**src/rtl/nl_input_buffer.sv**
```systemverilog
// Router input flit FIFO: a flit accepted at edge N is visible after edge N (no bypass); one credit pulse follows each dequeue.
// No backpressure: upstream credits prevent overrun, and a write into a full FIFO without a dequeue is dropped and flagged.
module nl_input_buffer #(
    parameter int FLIT_W = 64,
    parameter int DEPTH  = 4,
    parameter int CNT_W  = $clog2(DEPTH + 1)
) (
    input  logic              clk,
    input  logic              rst_n,
    input  logic [FLIT_W-1:0] flit_in,
    input  logic              flit_valid_in,
    output logic [FLIT_W-1:0] flit_out,
    output logic              flit_valid_out,
    input  logic              deq,
    output logic              credit_out,
    output logic [CNT_W-1:0]  occupancy,
    output logic              overflow_err
);

    localparam int PTR_W = $clog2(DEPTH);

    logic [FLIT_W-1:0] mem_q [DEPTH];
    logic [FLIT_W-1:0] mem_d [DEPTH];
    logic [PTR_W-1:0]  wp_q, wp_d;
    logic [PTR_W-1:0]  rp_q, rp_d;
    logic [CNT_W-1:0]  occ_q, occ_d;
    logic              credit_q, credit_d;
    logic              ovf_q, ovf_d;
    logic              full;
    logic              deq_eff;
    logic              enq;

    always_comb begin
        full     = (occ_q == CNT_W'(DEPTH));
        deq_eff  = deq & (occ_q != '0);
        // At full, a same-cycle dequeue frees the slot the write lands in.
        enq      = flit_valid_in & (~full | deq_eff);

        mem_d    = mem_q;
        wp_d     = wp_q;
        rp_d     = rp_q;
        occ_d    = occ_q;
        credit_d = deq_eff;
        ovf_d    = ovf_q | (flit_valid_in & full & ~deq_eff);

        if (enq) begin
            mem_d[wp_q] = flit_in;
            wp_d        = wp_q + PTR_W'(1);
        end
        if (deq_eff) begin
            rp_d = rp_q + PTR_W'(1);
        end
        case ({enq, deq_eff})
            2'b10:   occ_d = occ_q + CNT_W'(1);
            2'b01:   occ_d = occ_q - CNT_W'(1);
            default: occ_d = occ_q;
        endcase
    end

    // Storage is deliberately left out of reset; its contents are meaningless while empty.
    always_ff @(posedge clk) begin
        mem_q <= mem_d;
    end

    always_ff @(posedge clk) begin
        if (!rst_n) begin
            wp_q     <= '0;
            rp_q     <= '0;
            occ_q    <= '0;
            credit_q <= 1'b0;
            ovf_q    <= 1'b0;
        end else begin
            wp_q     <= wp_d;
            rp_q     <= rp_d;
            occ_q    <= occ_d;
            credit_q <= credit_d;
            ovf_q    <= ovf_d;
        end
    end

    assign flit_out       = mem_q[rp_q];
    assign flit_valid_out = (occ_q != '0);
    assign credit_out     = credit_q;
    assign occupancy      = occ_q;
    assign overflow_err   = ovf_q;

endmodule

```
**config.mk**
```make
export PLATFORM = asap7
export DESIGN_NAME = nl_input_buffer
export DESIGN_NICKNAME = d
export VERILOG_FILES = /design/src/rtl/nl_input_buffer.sv
export SDC_FILE = /design/constraint.sdc
export NUM_CORES = 1
export LEC_CHECK = 0
export BUFFER_PORTS_ARGS = -buffer_cell BUFx2_ASAP7_75t_R
export CORE_AREA = 1 1 18.4 18.6
export CORNER = TC
export CTS_CLUSTER_DIAMETER = 5
export DETAILED_ROUTE_END_ITERATION = 6
export DIE_AREA = 0 0 19.4 19.6
export PLACE_DENSITY = 0.82
export SLEW_MARGIN = 20
export SYNTH_ARGS = -nofsm -noshare
export SYNTH_HDL_FRONTEND = slang
export SYNTH_SLANG_ARGS = --single-unit
```
**constraint.sdc**
```tcl
# times in ps, capacitances in fF
create_clock -name clk -period 340 [get_ports clk]
set_input_delay 0 -clock clk [delete_from_list [all_inputs] [get_ports clk]]
set_output_delay 0 -clock clk [all_outputs]
set_load 2 [all_outputs]
```
**asap7_excerpts/config.mk**
```make
# Some lines of asap7/config.mk
# A value set with ?= is a default, which the design's own settings replace.
export DONT_USE_CELLS          = *x1p*_ASAP7* *xp*_ASAP7*
export DONT_USE_CELLS          += SDF* ICG*
export IO_PLACER_H             ?= M4
export IO_PLACER_V             ?= M5
export PLACE_DENSITY ?= 0.60
export MIN_ROUTING_LAYER       ?= M2
export MIN_CLK_ROUTING_LAYER   ?= M4
export MAX_ROUTING_LAYER       ?= M7
```
**asap7_excerpts/tech.lef**
```lef
# Some lines of asap7/lef/asap7_tech_1x_201209.lef
LAYER M1
  TYPE ROUTING ;
  DIRECTION VERTICAL ;
  PITCH 0.036 ;
  WIDTH 0.018 ;
END M1
LAYER M2
  TYPE ROUTING ;
  DIRECTION HORIZONTAL ;
  WIDTH 0.018 ;
  PITCH 0.045 0.036 ;
END M2
LAYER M3
  TYPE ROUTING ;
  DIRECTION VERTICAL ;
  PITCH 0.036 ;
  WIDTH 0.018 ;
END M3
LAYER M4
  TYPE ROUTING ;
  DIRECTION HORIZONTAL ;
  PITCH 0.048 ;
  WIDTH 0.024 ;
END M4
LAYER M5
  TYPE ROUTING ;
  DIRECTION VERTICAL ;
  PITCH 0.048 ;
  WIDTH 0.024 ;
END M5
LAYER M6
  TYPE ROUTING ;
  DIRECTION HORIZONTAL ;
  PITCH 0.064 ;
  WIDTH 0.032 ;
END M6
LAYER M7
  TYPE ROUTING ;
  DIRECTION VERTICAL ;
  PITCH 0.064 ;
  WIDTH 0.032 ;
  TYPE ROUTING ;
  DIRECTION VERTICAL ;
END M7
# Some lines of asap7/lef/asap7sc7p5t_28_R_1x_220121a.lef
SITE asap7sc7p5t
  CLASS CORE ;
  SIZE 0.054 BY 0.270 ;
END asap7sc7p5t
```
**asap7_excerpts/setRC.tcl**
```tcl
# Some lines of asap7/setRC.tcl
# Resistance in kohm and capacitance in fF, per um of wire. Final timing uses extracted values instead.
set_layer_rc -layer M2 -resistance 4.62311E-02 -capacitance 1.84542E-01
set_layer_rc -layer M3 -resistance 3.63251E-02 -capacitance 1.53955E-01
set_layer_rc -layer M4 -resistance 2.03083E-02 -capacitance 1.89434E-01
set_layer_rc -layer M5 -resistance 1.93005E-02 -capacitance 1.71593E-01
set_layer_rc -layer M6 -resistance 1.18619E-02 -capacitance 1.76146E-01
set_layer_rc -layer M7 -resistance 1.25311E-02 -capacitance 1.47030E-01
set_wire_rc -signal -resistance 3.23151E-02 -capacitance 1.73323E-01
set_wire_rc -clock -resistance 5.13971E-02 -capacitance 1.44549E-01
```
**asap7_excerpts/cells.lib**
```liberty
/* Excerpt of the cell library that the flow read, with its values unchanged. It holds, for a
   selection of cell families, the type with the most total area after synthesis of the first run.
   Some cells of the worst setup path after synthesis of the first run are included. Some of that
   path's arcs have their delay table, with only the index points near the path's slews and loads.
   Where several tables fit an arc's edges, the slowest sets its delay; tables that set no delay on
   this path are left out. All files have the units and conditions of the first. Other cells,
   attributes and tables are omitted. */
/* asap7/lib/NLDM/asap7sc7p5t_AO_RVT_TT_nldm_211120.lib.gz */
library (asap7sc7p5t_AO_RVT_TT_nldm_211120) {
  delay_model : table_lookup;
  capacitive_load_unit (1,ff);
  leakage_power_unit : "1pW";
  time_unit : "1ps";
  voltage_unit : "1V";
  input_threshold_pct_fall : 50;
  input_threshold_pct_rise : 50;
  nom_temperature : 25;
  nom_voltage : 0.7;
  output_threshold_pct_fall : 50;
  output_threshold_pct_rise : 50;
  slew_lower_threshold_pct_fall : 10;
  slew_lower_threshold_pct_rise : 10;
  slew_upper_threshold_pct_fall : 90;
  slew_upper_threshold_pct_rise : 90;
  operating_conditions (PVT_0P7V_25C) {
    process : 1;
    temperature : 25;
    voltage : 0.7;
  }
  lu_table_template (delay_template_7x7_x1) {
    variable_1 : input_net_transition;
    variable_2 : total_output_net_capacitance;
  }
  cell (AO21x1_ASAP7_75t_R) {
    area : 0.08748;
    leakage_power () {
      value : 121.333;
    }
    pin (Y) {
      direction : output;
      function : "(A1 * A2) + (B)";
    }
    pin (A1) {
      direction : input;
      capacitance : 0.556025;
    }
    pin (A2) {
      direction : input;
      capacitance : 0.57002;
    }
    pin (B) {
      direction : input;
      capacitance : 0.570737;
    }
  }
  cell (AO21x2_ASAP7_75t_R) {
    area : 0.10206;
    pin (Y) {
      direction : output;
      function : "(A1 * A2) + (B)";
      timing () {
        related_pin : "B";
        timing_sense : positive_unate;
        timing_type : combinational;
        when : "(!A1 * A2)";
        cell_rise (delay_template_7x7_x1) {
          index_1 ("10, 20, 40");
          index_2 ("1.44, 2.88, 5.76");
          values ( \
            "17.4474, 20.7418, 26.7015", \
            "20.6927, 23.9607, 29.9539", \
            "25.7721, 29.0122, 35.1681" \
          );
        }
      }
    }
    pin (A1) {
      direction : input;
      capacitance : 0.556339;
    }
    pin (A2) {
      direction : input;
      capacitance : 0.5718;
    }
    pin (B) {
      direction : input;
      capacitance : 0.572446;
    }
  }
  cell (AOI21x1_ASAP7_75t_R) {
    area : 0.11664;
    pin (Y) {
      direction : output;
      function : "(!A1 * !B) + (!A2 * !B)";
      timing () {
        related_pin : "A2";
        timing_sense : negative_unate;
        timing_type : combinational;
        cell_rise (delay_template_7x7_x1) {
          index_1 ("10, 20");
          index_2 ("0.36, 0.72");
          values ( \
            "10.205, 11.6247", \
            "12.4691, 14.1163" \
          );
        }
      }
    }
    pin (A1) {
      direction : input;
      capacitance : 1.11252;
    }
    pin (A2) {
      direction : input;
      capacitance : 0.963289;
    }
    pin (B) {
      direction : input;
      capacitance : 1.13437;
    }
  }
}
/* asap7/lib/NLDM/asap7sc7p5t_INVBUF_RVT_TT_nldm_220122.lib.gz */
library (asap7sc7p5t_INVBUF_RVT_TT_nldm_211120) {
  lu_table_template (delay_template_7x7_x1) {
    variable_1 : input_net_transition;
    variable_2 : total_output_net_capacitance;
  }
  cell (BUFx6f_ASAP7_75t_R) {
    area : 0.1458;
    pin (Y) {
      direction : output;
      function : "A";
      timing () {
        related_pin : "A";
        timing_sense : positive_unate;
        timing_type : combinational;
        cell_fall (delay_template_7x7_x1) {
          index_1 ("5, 10, 20");
          index_2 ("2.88, 5.76, 11.52, 23.04");
          values ( \
            "15.8558, 18.1043, 21.8641, 28.5753", \
            "17.6858, 19.9362, 23.7036, 30.4251", \
            "21.2604, 23.4789, 27.2467, 33.9522" \
          );
        }
      }
    }
    pin (A) {
      direction : input;
      capacitance : 1.20287;
    }
  }
}
/* asap7/lib/NLDM/asap7sc7p5t_OA_RVT_TT_nldm_211120.lib.gz */
library (asap7sc7p5t_OA_RVT_TT_nldm_211120) {
  lu_table_template (delay_template_7x7_x1) {
    variable_1 : input_net_transition;
    variable_2 : total_output_net_capacitance;
  }
  cell (OA211x2_ASAP7_75t_R) {
    area : 0.11664;
    leakage_power () {
      value : 158.446;
    }
    pin (Y) {
      direction : output;
      function : "(A1 * B * C) + (A2 * B * C)";
      timing () {
        related_pin : "A2";
        timing_sense : positive_unate;
        timing_type : combinational;
        cell_fall (delay_template_7x7_x1) {
          index_1 ("10, 20");
          index_2 ("1.44, 2.88");
          values ( \
            "32.887, 36.8456", \
            "35.7935, 39.7477" \
          );
        }
      }
    }
    pin (A1) {
      direction : input;
      capacitance : 0.488092;
    }
    pin (A2) {
      direction : input;
      capacitance : 0.516908;
    }
    pin (B) {
      direction : input;
      capacitance : 0.393812;
    }
    pin (C) {
      direction : input;
      capacitance : 0.404454;
    }
  }
}
/* asap7/lib/NLDM/asap7sc7p5t_SEQ_RVT_TT_nldm_220123.lib */
library (asap7sc7p5t_SEQ_RVT_TT_nldm_220123) {
  lu_table_template (delay_template_7x7) {
    variable_1 : input_net_transition;
    variable_2 : total_output_net_capacitance;
  }
  cell (DFFHQNx1_ASAP7_75t_R) {
    area : 0.2916;
    leakage_power () {
      value : 229.737;
    }
    pin (QN) {
      direction : output;
      function : "IQN";
      timing () {
        related_pin : "CLK";
        timing_sense : non_unate;
        timing_type : rising_edge;
        cell_fall (delay_template_7x7) {
          index_1 ("5, 10");
          index_2 ("2.88, 5.76, 11.52");
          values ( \
            "58.9449, 71.3712, 92.0028", \
            "60.6831, 73.1098, 93.7363" \
          );
        }
      }
    }
    pin (CLK) {
      direction : input;
      capacitance : 0.474736;
    }
    pin (D) {
      direction : input;
      capacitance : 0.558822;
    }
    ff (IQN,IQNN) {
      clocked_on : "CLK";
      next_state : "!D";
    }
  }
}
/* asap7/lib/NLDM/asap7sc7p5t_SIMPLE_RVT_TT_nldm_211120.lib.gz */
library (asap7sc7p5t_SIMPLE_RVT_TT_nldm_211120) {
  lu_table_template (delay_template_7x7_x1) {
    variable_1 : input_net_transition;
    variable_2 : total_output_net_capacitance;
  }
  cell (NOR2x1_ASAP7_75t_R) {
    area : 0.08748;
    leakage_power () {
      value : 82.0628;
    }
    pin (Y) {
      direction : output;
      function : "(!A * !B)";
    }
    pin (A) {
      direction : input;
      capacitance : 1.00136;
    }
    pin (B) {
      direction : input;
      capacitance : 1.01718;
    }
  }
  cell (OR2x6_ASAP7_75t_R) {
    area : 0.17496;
    pin (Y) {
      direction : output;
      function : "(A) + (B)";
      timing () {
        related_pin : "A";
        timing_sense : positive_unate;
        timing_type : combinational;
        cell_fall (delay_template_7x7_x1) {
          index_1 ("20, 40, 80");
          index_2 ("2.88, 5.76, 11.52");
          values ( \
            "29.6756, 32.5145, 37.0775", \
            "36.1893, 39.0127, 43.5743", \
            "45.9048, 48.8801, 53.6171" \
          );
        }
      }
    }
    pin (A) {
      direction : input;
      capacitance : 1.01676;
    }
    pin (B) {
      direction : input;
      capacitance : 1.00292;
    }
  }
}
```
# After elaboration in Yosys (flattened, before gate mapping)
# Index checks and enable logic that the tools add are counted.
# Widths: inputs -> output; s select.
# word_totals
reg_bits	265
latch_bits	0
mem_bits_rw	0
romBits	0
inputBits	68
output_inout_bits	70
n_memories	0
# op_classes
add_sub_neg	4
multipliers	0
div_mod_pow	0
n_lt_le_gt_ge	3
n_eq_ne	3
shifts	0
mux	7
bitwise_logic	10
reduce_logical	3
# ops
operator	n
$bwmux 256	1
$mux 64	3
$bmux 64 s2	1
$demux 64 s2	1
$ge 3x3->1 const B	2
$not 2->3	2
$pmux 3 s2	1
$add 2x1->2 const B	2
$and 1x1->1	4
$add 3x1->3 const B	1
$eq 3x3->1 const B	1
$lt 3x1->1 const B	1
$reduce_bool 3->1	1
$sub 3x1->3 const B	1
$eq 2x1->1 const B	1
$eq 2x2->1 const B	1
$not 1->1	2
$or 1x1->1	2
$reduce_bool 2->1	1
$logic_and 1x1->1	1

# Longest topological paths before layout
# Gate-level depths: netlist of the first run.
# depth
ltp_word	6
ltp_mapped	8
ltp_nobuf	4

# Least setup slack after synthesis of the first run
# Ideal clock, no wire load.
# synth_timing
path_kind	flip-flop to flip-flop
from	register occ_q[2], in the netlist occupancy[2]
to	register mem_q[143] (netlist bit)
arrival_time_ps	230.8
t_required_ps	323.1
slack_ps	92.2
stages_incl_launch_ff	8
cell_sequence	DFFHQNx1 OR2x6 OA211x2 BUFx6f BUFx6f BUFx6f AOI21x1 AO21x2
# synth_between
elab_chain_cells	4
# synth_lines
element	line_no	rtl
from (decl)	26	logic [CNT_W-1:0] occ_q, occ_d;
from (signal assigned)	69	occ_q <= '0;
from (signal assigned)	75	occ_q <= occ_d;
$reduce_bool 3->1 / $eq 3x3->1 (equally long branches)	35, 34	
$and 1x1->1 / $not 1->1 (equally long branches)	35, 37	
$or 1x1->1 (*)	37	enq = flit_valid_in & (~full | deq_eff);
$and 1x1->1 (*)	37	
to (signal assigned)	62	mem_q <= mem_d;
to (decl)	22	logic [FLIT_W-1:0] mem_q [DEPTH];
# Every way passes the cells marked *; elsewhere a longest branch is shown, timed or not.
# A chain may end at the register's enable or synchronous reset.

# Final worst setup path of the first run
# layout_timing
from	register rp_q[0]
to	output port flit_out[29]
# layout_between
elab_chain_cells	4
# layout_lines
element	line_no	rtl
from (decl)	25	logic [PTR_W-1:0] rp_q, rp_d;
from (signal assigned)	74	rp_q <= rp_d;
$not 2->3 (implied by the code)	81	assign flit_out = mem_q[rp_q];
$bmux 64 s2	81	
$mux 64 (implied by the code) (2 in series)	81	
to (decl)	12	output logic [FLIT_W-1:0] flit_out,
# No other way between the ends. The select of a mux whose other input is x is not followed.

# Use of the excerpt's cells after synthesis of the first run
# synth_cell_usage
lib_cell	n	area_um2
DFFHQNx1	265	77.274
AO21x1	335	29.306
NOR2x1	259	22.657
OA211x2	71	8.281
AOI21x1	65	7.582
AO21x2	49	5.001
BUFx6f	7	1.021
OR2x6	1	0.175
other types (20)	335	23.795
all cells	1387	175.091

# Slew, load and delay along the worst setup path after synthesis of the first run
# Ideal clock, no wire load.
# synth_launch
path_kind	flip-flop to flip-flop
launch_clock_arrival_ps	0.0
# synth_arcs
lib_cell	pins	edge_in_out	input_slew_ps	load_cap_fF	arc_delay_ps	t_out_ps
DFFHQNx1	CLK->QN	rise->fall	0.0	4.25	63.1	63.1
OR2x6	A->Y	fall->fall	43.6	3.21	37.4	100.5
OA211x2	A2->Y	fall->fall	12.4	1.20	32.9	133.5
BUFx6f	A->Y	fall->fall	14.8	3.26	19.7	153.1
BUFx6f	A->Y	fall->fall	8.5	10.59	22.5	175.7
BUFx6f	A->Y	fall->fall	16.7	9.62	24.8	200.5
AOI21x1	A2->Y	fall->rise	15.7	0.57	12.4	212.9
AO21x2	B->Y	rise->rise	17.7	0.56	18.0	230.8
# synth_path_end
arrival_time_ps	230.8
t_required_ps	323.1
slack_ps	92.2

==> results of run 1 <==
-- where the power goes --
group          internal, W  total [W]  leakage (nW)  switching [W]
clock network     0.000618   0.000995          15.6       0.000377
registers          0.00137    0.00159          61.0       0.000225
logic             0.000581   0.000998           119       0.000417
total              0.00257    0.00359           196        0.00102
-- state kept, by name (all words and copies together) (netlist names) --
| name | cells |
|---|---|
| mem_q | 256 |
| occupancy | 3 |
| rp_q | 2 |
| wp_q | 2 |
| credit_out | 1 |
| overflow_err | 1 |
-- stage by stage --
stage | hold WS [ps] | utilization | instances
after floorplan | 1.85 | - | 1387
after global placement | 29.5 | 0.606 | 1562
after detailed placement | 30.1 | 0.606 | 1562
after CTS | -67.5 | 0.724 | 1959
after global routing | 0.651 | 0.754 | 2034
final | 3.42 | 0.754 | 2034
-- per-layer routing --
metal / vias to the layer above / wire (µm)
M1: 5537 / -
M2: 7375 / 1380
M3: 888 / 2090
M4: 135 / 391
M5: 0 / 132
M6: 0 / 0
M7: - / 0
-- logic make-up (layout without fill, tap and decap cells) --
logic type             count (synthesis)  count (layout)  share of synthesized area
XOR/XNOR                               3               3                    0.00275
AND/OR/NAND/NOR                      344             344                      0.174
flip-flops                           265             265                      0.441
buffers and inverters                250             769                     0.0923
AO/OA/AOI/OAI                        525             525                      0.290
-- cells in the mapped netlist, drive strengths merged --
| master | count |
|---|---|
| AO21 | 384 |
| NOR2 | 259 |
| NAND2 | 66 |
| AOI21 | 65 |
| AND2 | 3 |
| BUF | 110 |
| OR5 | 1 |
| OR4 | 2 |
| AO33 | 1 |
| OR2 | 2 |
| OR3 | 5 |
| OA21 | 3 |
| OAI21 | 1 |
| INV | 140 |
| AND3 | 4 |
| XNOR2 | 2 |
| OA211 | 71 |
| AND4 | 1 |
| XOR2 | 1 |
| NAND3 | 1 |
| DFFHQN | 265 |
-- cells in the final DEF, fill, tap and decap left out, types with 4 or more instances in the layout --
cell type             count
INVx3_ASAP7_75t_R         4
OA211x2_ASAP7_75t_R      71
DFFHQNx1_ASAP7_75t_R    262
BUFx8_ASAP7_75t_R        35
BUFx4_ASAP7_75t_R         5
BUFx3_ASAP7_75t_R        17
AO21x2_ASAP7_75t_R       49
AND3x1_ASAP7_75t_R        4
NOR2x1_ASAP7_75t_R      259
BUFx10_ASAP7_75t_R       11
OR3x1_ASAP7_75t_R         5
INVx1_ASAP7_75t_R       139
NAND2x1_ASAP7_75t_R      44
AOI21x1_ASAP7_75t_R      65
BUFx24_ASAP7_75t_R        6
BUFx6f_ASAP7_75t_R       12
NAND2x2_ASAP7_75t_R      22
AO21x1_ASAP7_75t_R      335
BUFx4f_ASAP7_75t_R        7
BUFx2_ASAP7_75t_R       524
-- final timing paths --
path                 from      endpoint  slack, ps
max               rp_q[0]  flit_out[29]        -24
min           flit_in[34]    mem_q[226]          3
max reg2reg  occupancy[1]     mem_q[24]        -11
min reg2reg  overflow_err  overflow_err         58
-- cell type report --
class,instances,area [µm²],area share
repair buffers,561,44.4,0.197
flip-flops and latches,265,77.3,0.342
clock inverters,8,0.758,0.00336
well taps,128,3.73,0.0165
inverters,140,6.15,0.0272
multi-input cells,872,82.9,0.367
clock buffers,60,10.6,0.0468
-- worst max-delay path, cell delays in order, from the launching register on --
cell	delay [ps]
DFFHQNx3_ASAP7_75t_R	73
BUFx6f_ASAP7_75t_R	26
BUFx24_ASAP7_75t_R	28
OA211x2_ASAP7_75t_R	57
AO21x1_ASAP7_75t_R	27
BUFx3_ASAP7_75t_R	23
-- repair_timing --
item / CTS / global route
gates cloned: 0 / 7
endpoints found under the hold margin: 265 / 60
resized for setup: 2 / 51
endpoints found under the setup margin: 20 / 64
pin swaps: 0 / 19
hold buffers: 329 / 63
setup buffers: 0 / 5
==> summary by stage, run 1 <==
Synthesis
In the post-synthesis netlist, the biggest area contributors are DFFHQNx1_ASAP7_75t_R 44%, AO21x1_ASAP7_75t_R 17%, NOR2x1_ASAP7_75t_R 13%, OA211x2_ASAP7_75t_R 4.7%, AOI21x1_ASAP7_75t_R 4.3%. The number of warnings reported in the yosys synthesis log is 1. The synthesized instance count is 1387. Counting distinct cell types in the post-synthesis netlist gives 28. The most area-hungry cell type in the Yosys netlist is DFFHQNx1_ASAP7_75t_R. When the netlist entered floorplanning its net count stood at approximately 1500. The total of flip-flops plus latches after synthesis is 265. The cell area after synthesis is between 150 and 200 µm². Of the post-synthesis cell area, the dominant cell type holds 0.441.

The share of the yosys chip area belonging to registers is 0.441. In this run the mean area of a mapped cell was 0.126 µm².

Floorplan
The I/O pin total is 138. The die is 19.4 µm wide. The die covers ~380 µm².

The number of cell rows is between 60 and 70. The area of the placeable core is 300 µm². For this configuration, the core starts out at a cell density of 0.585. The die is between 15 and 20 µm tall.

GRT
For this run, global-route usage on M4 was measured as 0.0246. The wire length of the first global-routing pass is 5.88 mm. The total overflow left after global routing is 0.

For this run, the total global-route usage over all layers was measured as 0.114. The M3 track demand over resource is 0.248. The pin count of the biggest net entering global routing is between 80 and 90. The highest-utilization routing layer at the global route stage is M2. The number of global-route vias before repair is 12700. For this run, global-route usage on M2 was measured as 0.249.

Clock tree
The clock tree synthesis step divided the H-tree into 2 levels. The clock insertion delay at the later pin of the skew report is 95 ps. The root buffer cell is BUFx4_ASAP7_75t_R.

The number of clock sinks is about 270. After clock tree synthesis, the clock-pin slew on the worst setup and hold paths is 16 ps. The worst-case clock buffer depth is 3. The CTS tree is built. The number of buffers created by CTS is 38.

Timing
The maximum operating frequency is 2.75 GHz. Across all setup checks in the final design, the least slack found is -24.1 ps. On the final layout, the worst clock skew is around 8.1 ps. Setup repair after global routing could not meet its margin everywhere. The setup TNS after final layout is -160 ps. The final number of max-transition violations was 0. Measured against its own limit, the worst slew margin works out to 0.252. Setup violations remaining at the end of the flow were counted as 14.

The share of the cycle needed by the critical path after routing is 1.07. The final number of hold-violating endpoints is 0. The slew at the pin closest to its max-slew limit is 239 ps. The post-route minimum period is 364 ps.

Cells and area
The number of antenna diodes in the final layout is 0. The final non-filler cell area is between 200 and 250 µm². The area growth from synthesis to layout is 29.0%. In the final layout, the share of cells above drive strength 1 is 0.413. The fill cell instance count of the final layout is 1196. At the end of the flow, the number of nets in the layout was 1946.

Worst hold path
Along the worst hold path, the cell count comes to 6. The tightest min-delay check is of the in2reg type.

Detailed routing
The total length of routed wires is 3.99 mm. The via density per instance is about 6.9. In this run the remaining antenna-violating nets after routing total 0.

The iteration count of the initial detailed-routing pass is 4. The DRC violation count after routing is 0. Across all layers, the routed design uses 13900 vias. Dividing the detail-routed wire length by the instance count gives 1.96 µm.

For this block, the initial DRC count from the detailed router was 233.

Pwr
The power density relative to cell area is 15900 nW/µm². Total power for the finished layout comes to 0.00359 W. The worst-case IR drop observed on VDD is 4.59 mV.

In this run the static leakage power is 196 nW.

Setup path
The nature of the critical path startpoint is a flip-flop. The cell depth of the worst flop-to-flop path is 6. Along the worst path, the maximum fanout reaches 42.

The data arrival at the endpoint of the critical path is 364 ps. STA puts the critical path data required time at roughly 340 ps. The worst setup path is of the reg2out kind.

STA classifies the critical path endpoint as an output port.

Placement
The placed wire-length estimate after detailed placement is 1.91 mm. The post-placement cell area is 181 µm². The pre-CTS setup slack is 55.1 ps. The total of buffers placed on input and output ports is 137. The final weighted congestion in routability-driven placement is just over 0.5.

Outcome
The run finished, with violations left. The final reports fail on setup timing.

Job
The tool flagged a number of max-cap violations equal to 0.
Note: power is estimated with default switching activity, not from simulation.
==> run 2: changes to the inputs <==
--- a/config.mk
+++ b/config.mk
@@ -11,7 +11,7 @@
 export CTS_CLUSTER_DIAMETER = 5
 export DETAILED_ROUTE_END_ITERATION = 6
 export DIE_AREA = 0 0 19.4 19.6
-export PLACE_DENSITY = 0.82
+export PLACE_DENSITY_LB_ADDON = 0.12
 export SLEW_MARGIN = 20
 export SYNTH_ARGS = -nofsm -noshare
 export SYNTH_HDL_FRONTEND = slang
==> summary by stage, run 2 (synthesis results as in run 1) <==
Setup path
The critical path endpoint category is an output port. The data required time at the worst endpoint was 340 ps (about the same). The maximum single-stage delay on the critical path is 73 ps (about the same). Walking the worst path, the cells encountered are BUFx6f > BUFx24 > OA211x2 > AO21x1 > BUFx3. The slack of the worst reg-to-reg path came to 32 ps (+43 ps).

The worst setup path is launched from a flip-flop. The data arrival at the endpoint of the critical path is 346 ps (-18 ps). The worst-path cell with the longest stage delay is DFFHQNx3_ASAP7_75t_R. The largest driver fanout on the critical path was 46 (+9.5%). The type of the setup path with the least slack is reg2out.

Detailed routing
The via density per instance is 6.68 (-2.4%). The detailed-route wire length per cell was 1.83 µm (-6.7%). The total via count in the routed design came to 13600 (-2.6%). The DRC violation count after routing came to 0 (unchanged). The number of DRC markers in iteration 0 is 244 (+4.7%). The remaining antenna violation count after routing is 0 (unchanged). The total length of routed wires was 3.72 mm (-6.8%). The iteration count of the initial detailed-routing pass is 4 (unchanged).

Job
The max-capacitance violation count came to 0 (unchanged).

Floorplan
The starting density of the core was 0.585 (unchanged). The die boundary width is 19.4 µm (unchanged). The height of the die came to 19.6 µm (unchanged).

The number of cell rows is 64 (unchanged). The area of the placeable core was 300 µm² (unchanged). The I/O pin total is 138 (unchanged). The overall die area was 380 µm² (unchanged).

Clock tree
The clock insertion delay at the later pin of the skew report is 94 ps (about the same). The number of buffers created by CTS was 38 (unchanged). The CTS H-tree depth is 2 (unchanged). The root buffer cell chosen for the clock tree is BUFx4_ASAP7_75t_R. The CTS tree is built.

The clock-pin slew on the worst setup and hold paths was 14 ps (-2 ps). The number of clock sinks was 265 (unchanged). The worst-case clock buffer depth was 3 (unchanged).

Placement
The total of buffers placed on input and output ports came to 137 (unchanged). The pre-CTS setup slack is 47.5 ps (-7.55 ps). The placed wire-length estimate after detailed placement is 1.86 mm (-2.7%). The final weighted congestion in routability-driven placement came to 0.521 (+0.60%).

Cells and area
From synthesis to final layout, the design area changed by 28.7%. The leading cell type in the layout, fill and taps excluded is BUFx2_ASAP7_75t_R. The ratio of cells with drive above 1 in the final layout is 0.419 (+0.00591). The number of flip-flops under the largest register name is 256 (unchanged). The number of antenna cells inserted is 0 (unchanged). The area of the multi-input gates was 83.6 µm² (+0.91%). The area used by sequential logic in the layout was 77.3 µm² (unchanged). The net total in the final layout is 1947 (+0.051%). The fill cell instance count of the final layout is 1393 (+16%). The library cells used most frequently in the layout, excluding fill and tap cells, are 522 x BUFx2_ASAP7_75t_R, 335 x AO21x1_ASAP7_75t_R, 262 x DFFHQNx1_ASAP7_75t_R. The register containing the most flip-flops in the final layout is mem_q.

Timing
The slew at the pin closest to its max-slew limit is 192 ps (-47.7 ps). The setup skew after layout is 6.91 ps (-1.22 ps). The number of failing setup endpoints in the final timing report was 9 (-5).

The final number of max-transition violations is 0 (unchanged). The maximum operating frequency came to 2.89 GHz (+5.3%). The share of the cycle needed by the critical path after routing was 1.02 (-0.0543). The setup slack of the critical path after layout was -5.64 ps (+18.5 ps).

Setup repair after global routing could not meet its margin everywhere. The relative slew slack is 0.401 (+0.149). The post-route minimum period is 346 ps (-18.5 ps).

The setup TNS after final layout was -23.1 ps (+137 ps). The final number of hold-violating endpoints came to 0 (unchanged).

Worst hold path
The worst hold path belongs to the class in2reg.

Pwr
The post-route total power is 0.00350 W (-2.5%). The power density relative to cell area is 15500 nW/µm² (-2.3%). The total leakage power is 194 nW (-0.92%). The largest vdd supply drop is 3.87 mV (-16%).

GRT
The wire length of the first global-routing pass is 5.67 mm (-3.5%). The remaining global-route overflow is 0 (unchanged). The pin count of the biggest net entering global routing was 92 (+5.7%). The number of global-route vias before repair is 12500 (-1.1%). The total global routing track utilization is 0.110 (-0.00406).

Outcome
The run finished, with violations left. The final reports fail on setup timing.
run 2: changes by cell type in the layout (fill, tap and decap cells not counted), moves of 2 or more:
cell and change:
NAND2x1_ASAP7_75t_R -13, BUFx8_ASAP7_75t_R +2, INVx6_ASAP7_75t_R -2, BUFx10_ASAP7_75t_R -4, INVx5_ASAP7_75t_R -2, BUFx4f_ASAP7_75t_R +2
NAND2x2_ASAP7_75t_R +13, BUFx2_ASAP7_75t_R -2, BUFx3_ASAP7_75t_R +4, BUFx24_ASAP7_75t_R -2
run 2: per-stage QoR:
stage                     instances  instance area [µm²]  hold WS, ps   util
after floorplan                1387                  175         1.85      -
after global placement         1565                  182         30.1  0.608
after detailed placement       1565                  182         30.3  0.608
after CTS                      1956                  216        -68.4  0.722
after global routing           2031                  225       -0.606  0.752
final                          2031                  225         4.29  0.752
run 2: layer usage:
metal | track usage | up-vias | routed length, µm
M3 | 0.230 | 729 | 1830
M5 | 0.0259 | 0 | 113
M4 | 0.0275 | 128 | 360
M7 | 0 | - | 0
M1 | - | 5535 | -
M6 | 0 | 0 | 0
M2 | 0.248 | 7184 | 1420
run 2: report_power, final:
group | switching, W | total [W] | internal, W
combinational | 0.000403 | 0.000987 | 0.000584
clock | 0.000352 | 0.000915 | 0.000563
sequential | 0.000225 | 0.00159 | 0.00137
run 2: final timing paths:
kind	startpoint	depth (start not counted)	end
max reg2reg	occupancy[2]	6	mem_q[42]
max	rp_q[0]	5	flit_out[42]
min	flit_in[29]	6	mem_q[29]
min reg2reg	overflow_err	1	overflow_err
run 2: layout make-up:
| type | count | share of cell area |
|---|---|---|
| Clock inverter | 5 | 0.00175 |
| Inverter | 140 | 0.0273 |
| Clock buffer | 59 | 0.0439 |
| Sequential cell | 265 | 0.343 |
| Multi-Input combinational cell | 872 | 0.371 |
| Timing Repair Buffer | 562 | 0.196 |
| Tap cell | 128 | 0.0166 |
run 2: critical path: cells and delay by family, from the launching register on:
kind                   cells  cell delay, ps
buffers and inverters      3              76
AO/OA/AOI/OAI              2              74
flip-flops                 1              73
run 2: repair_timing:
| action | in CTS | in global routing |
|---|---|---|
| gates cloned | 0 | 6 |
| pin swaps | 0 | 22 |
| hold buffers | 327 | 66 |
| gates resized for setup | 6 | 60 |
| setup buffers | 0 | 3 |
| hold endpoints to repair | 265 | 53 |
| endpoints found under the setup margin | 26 | 60 |
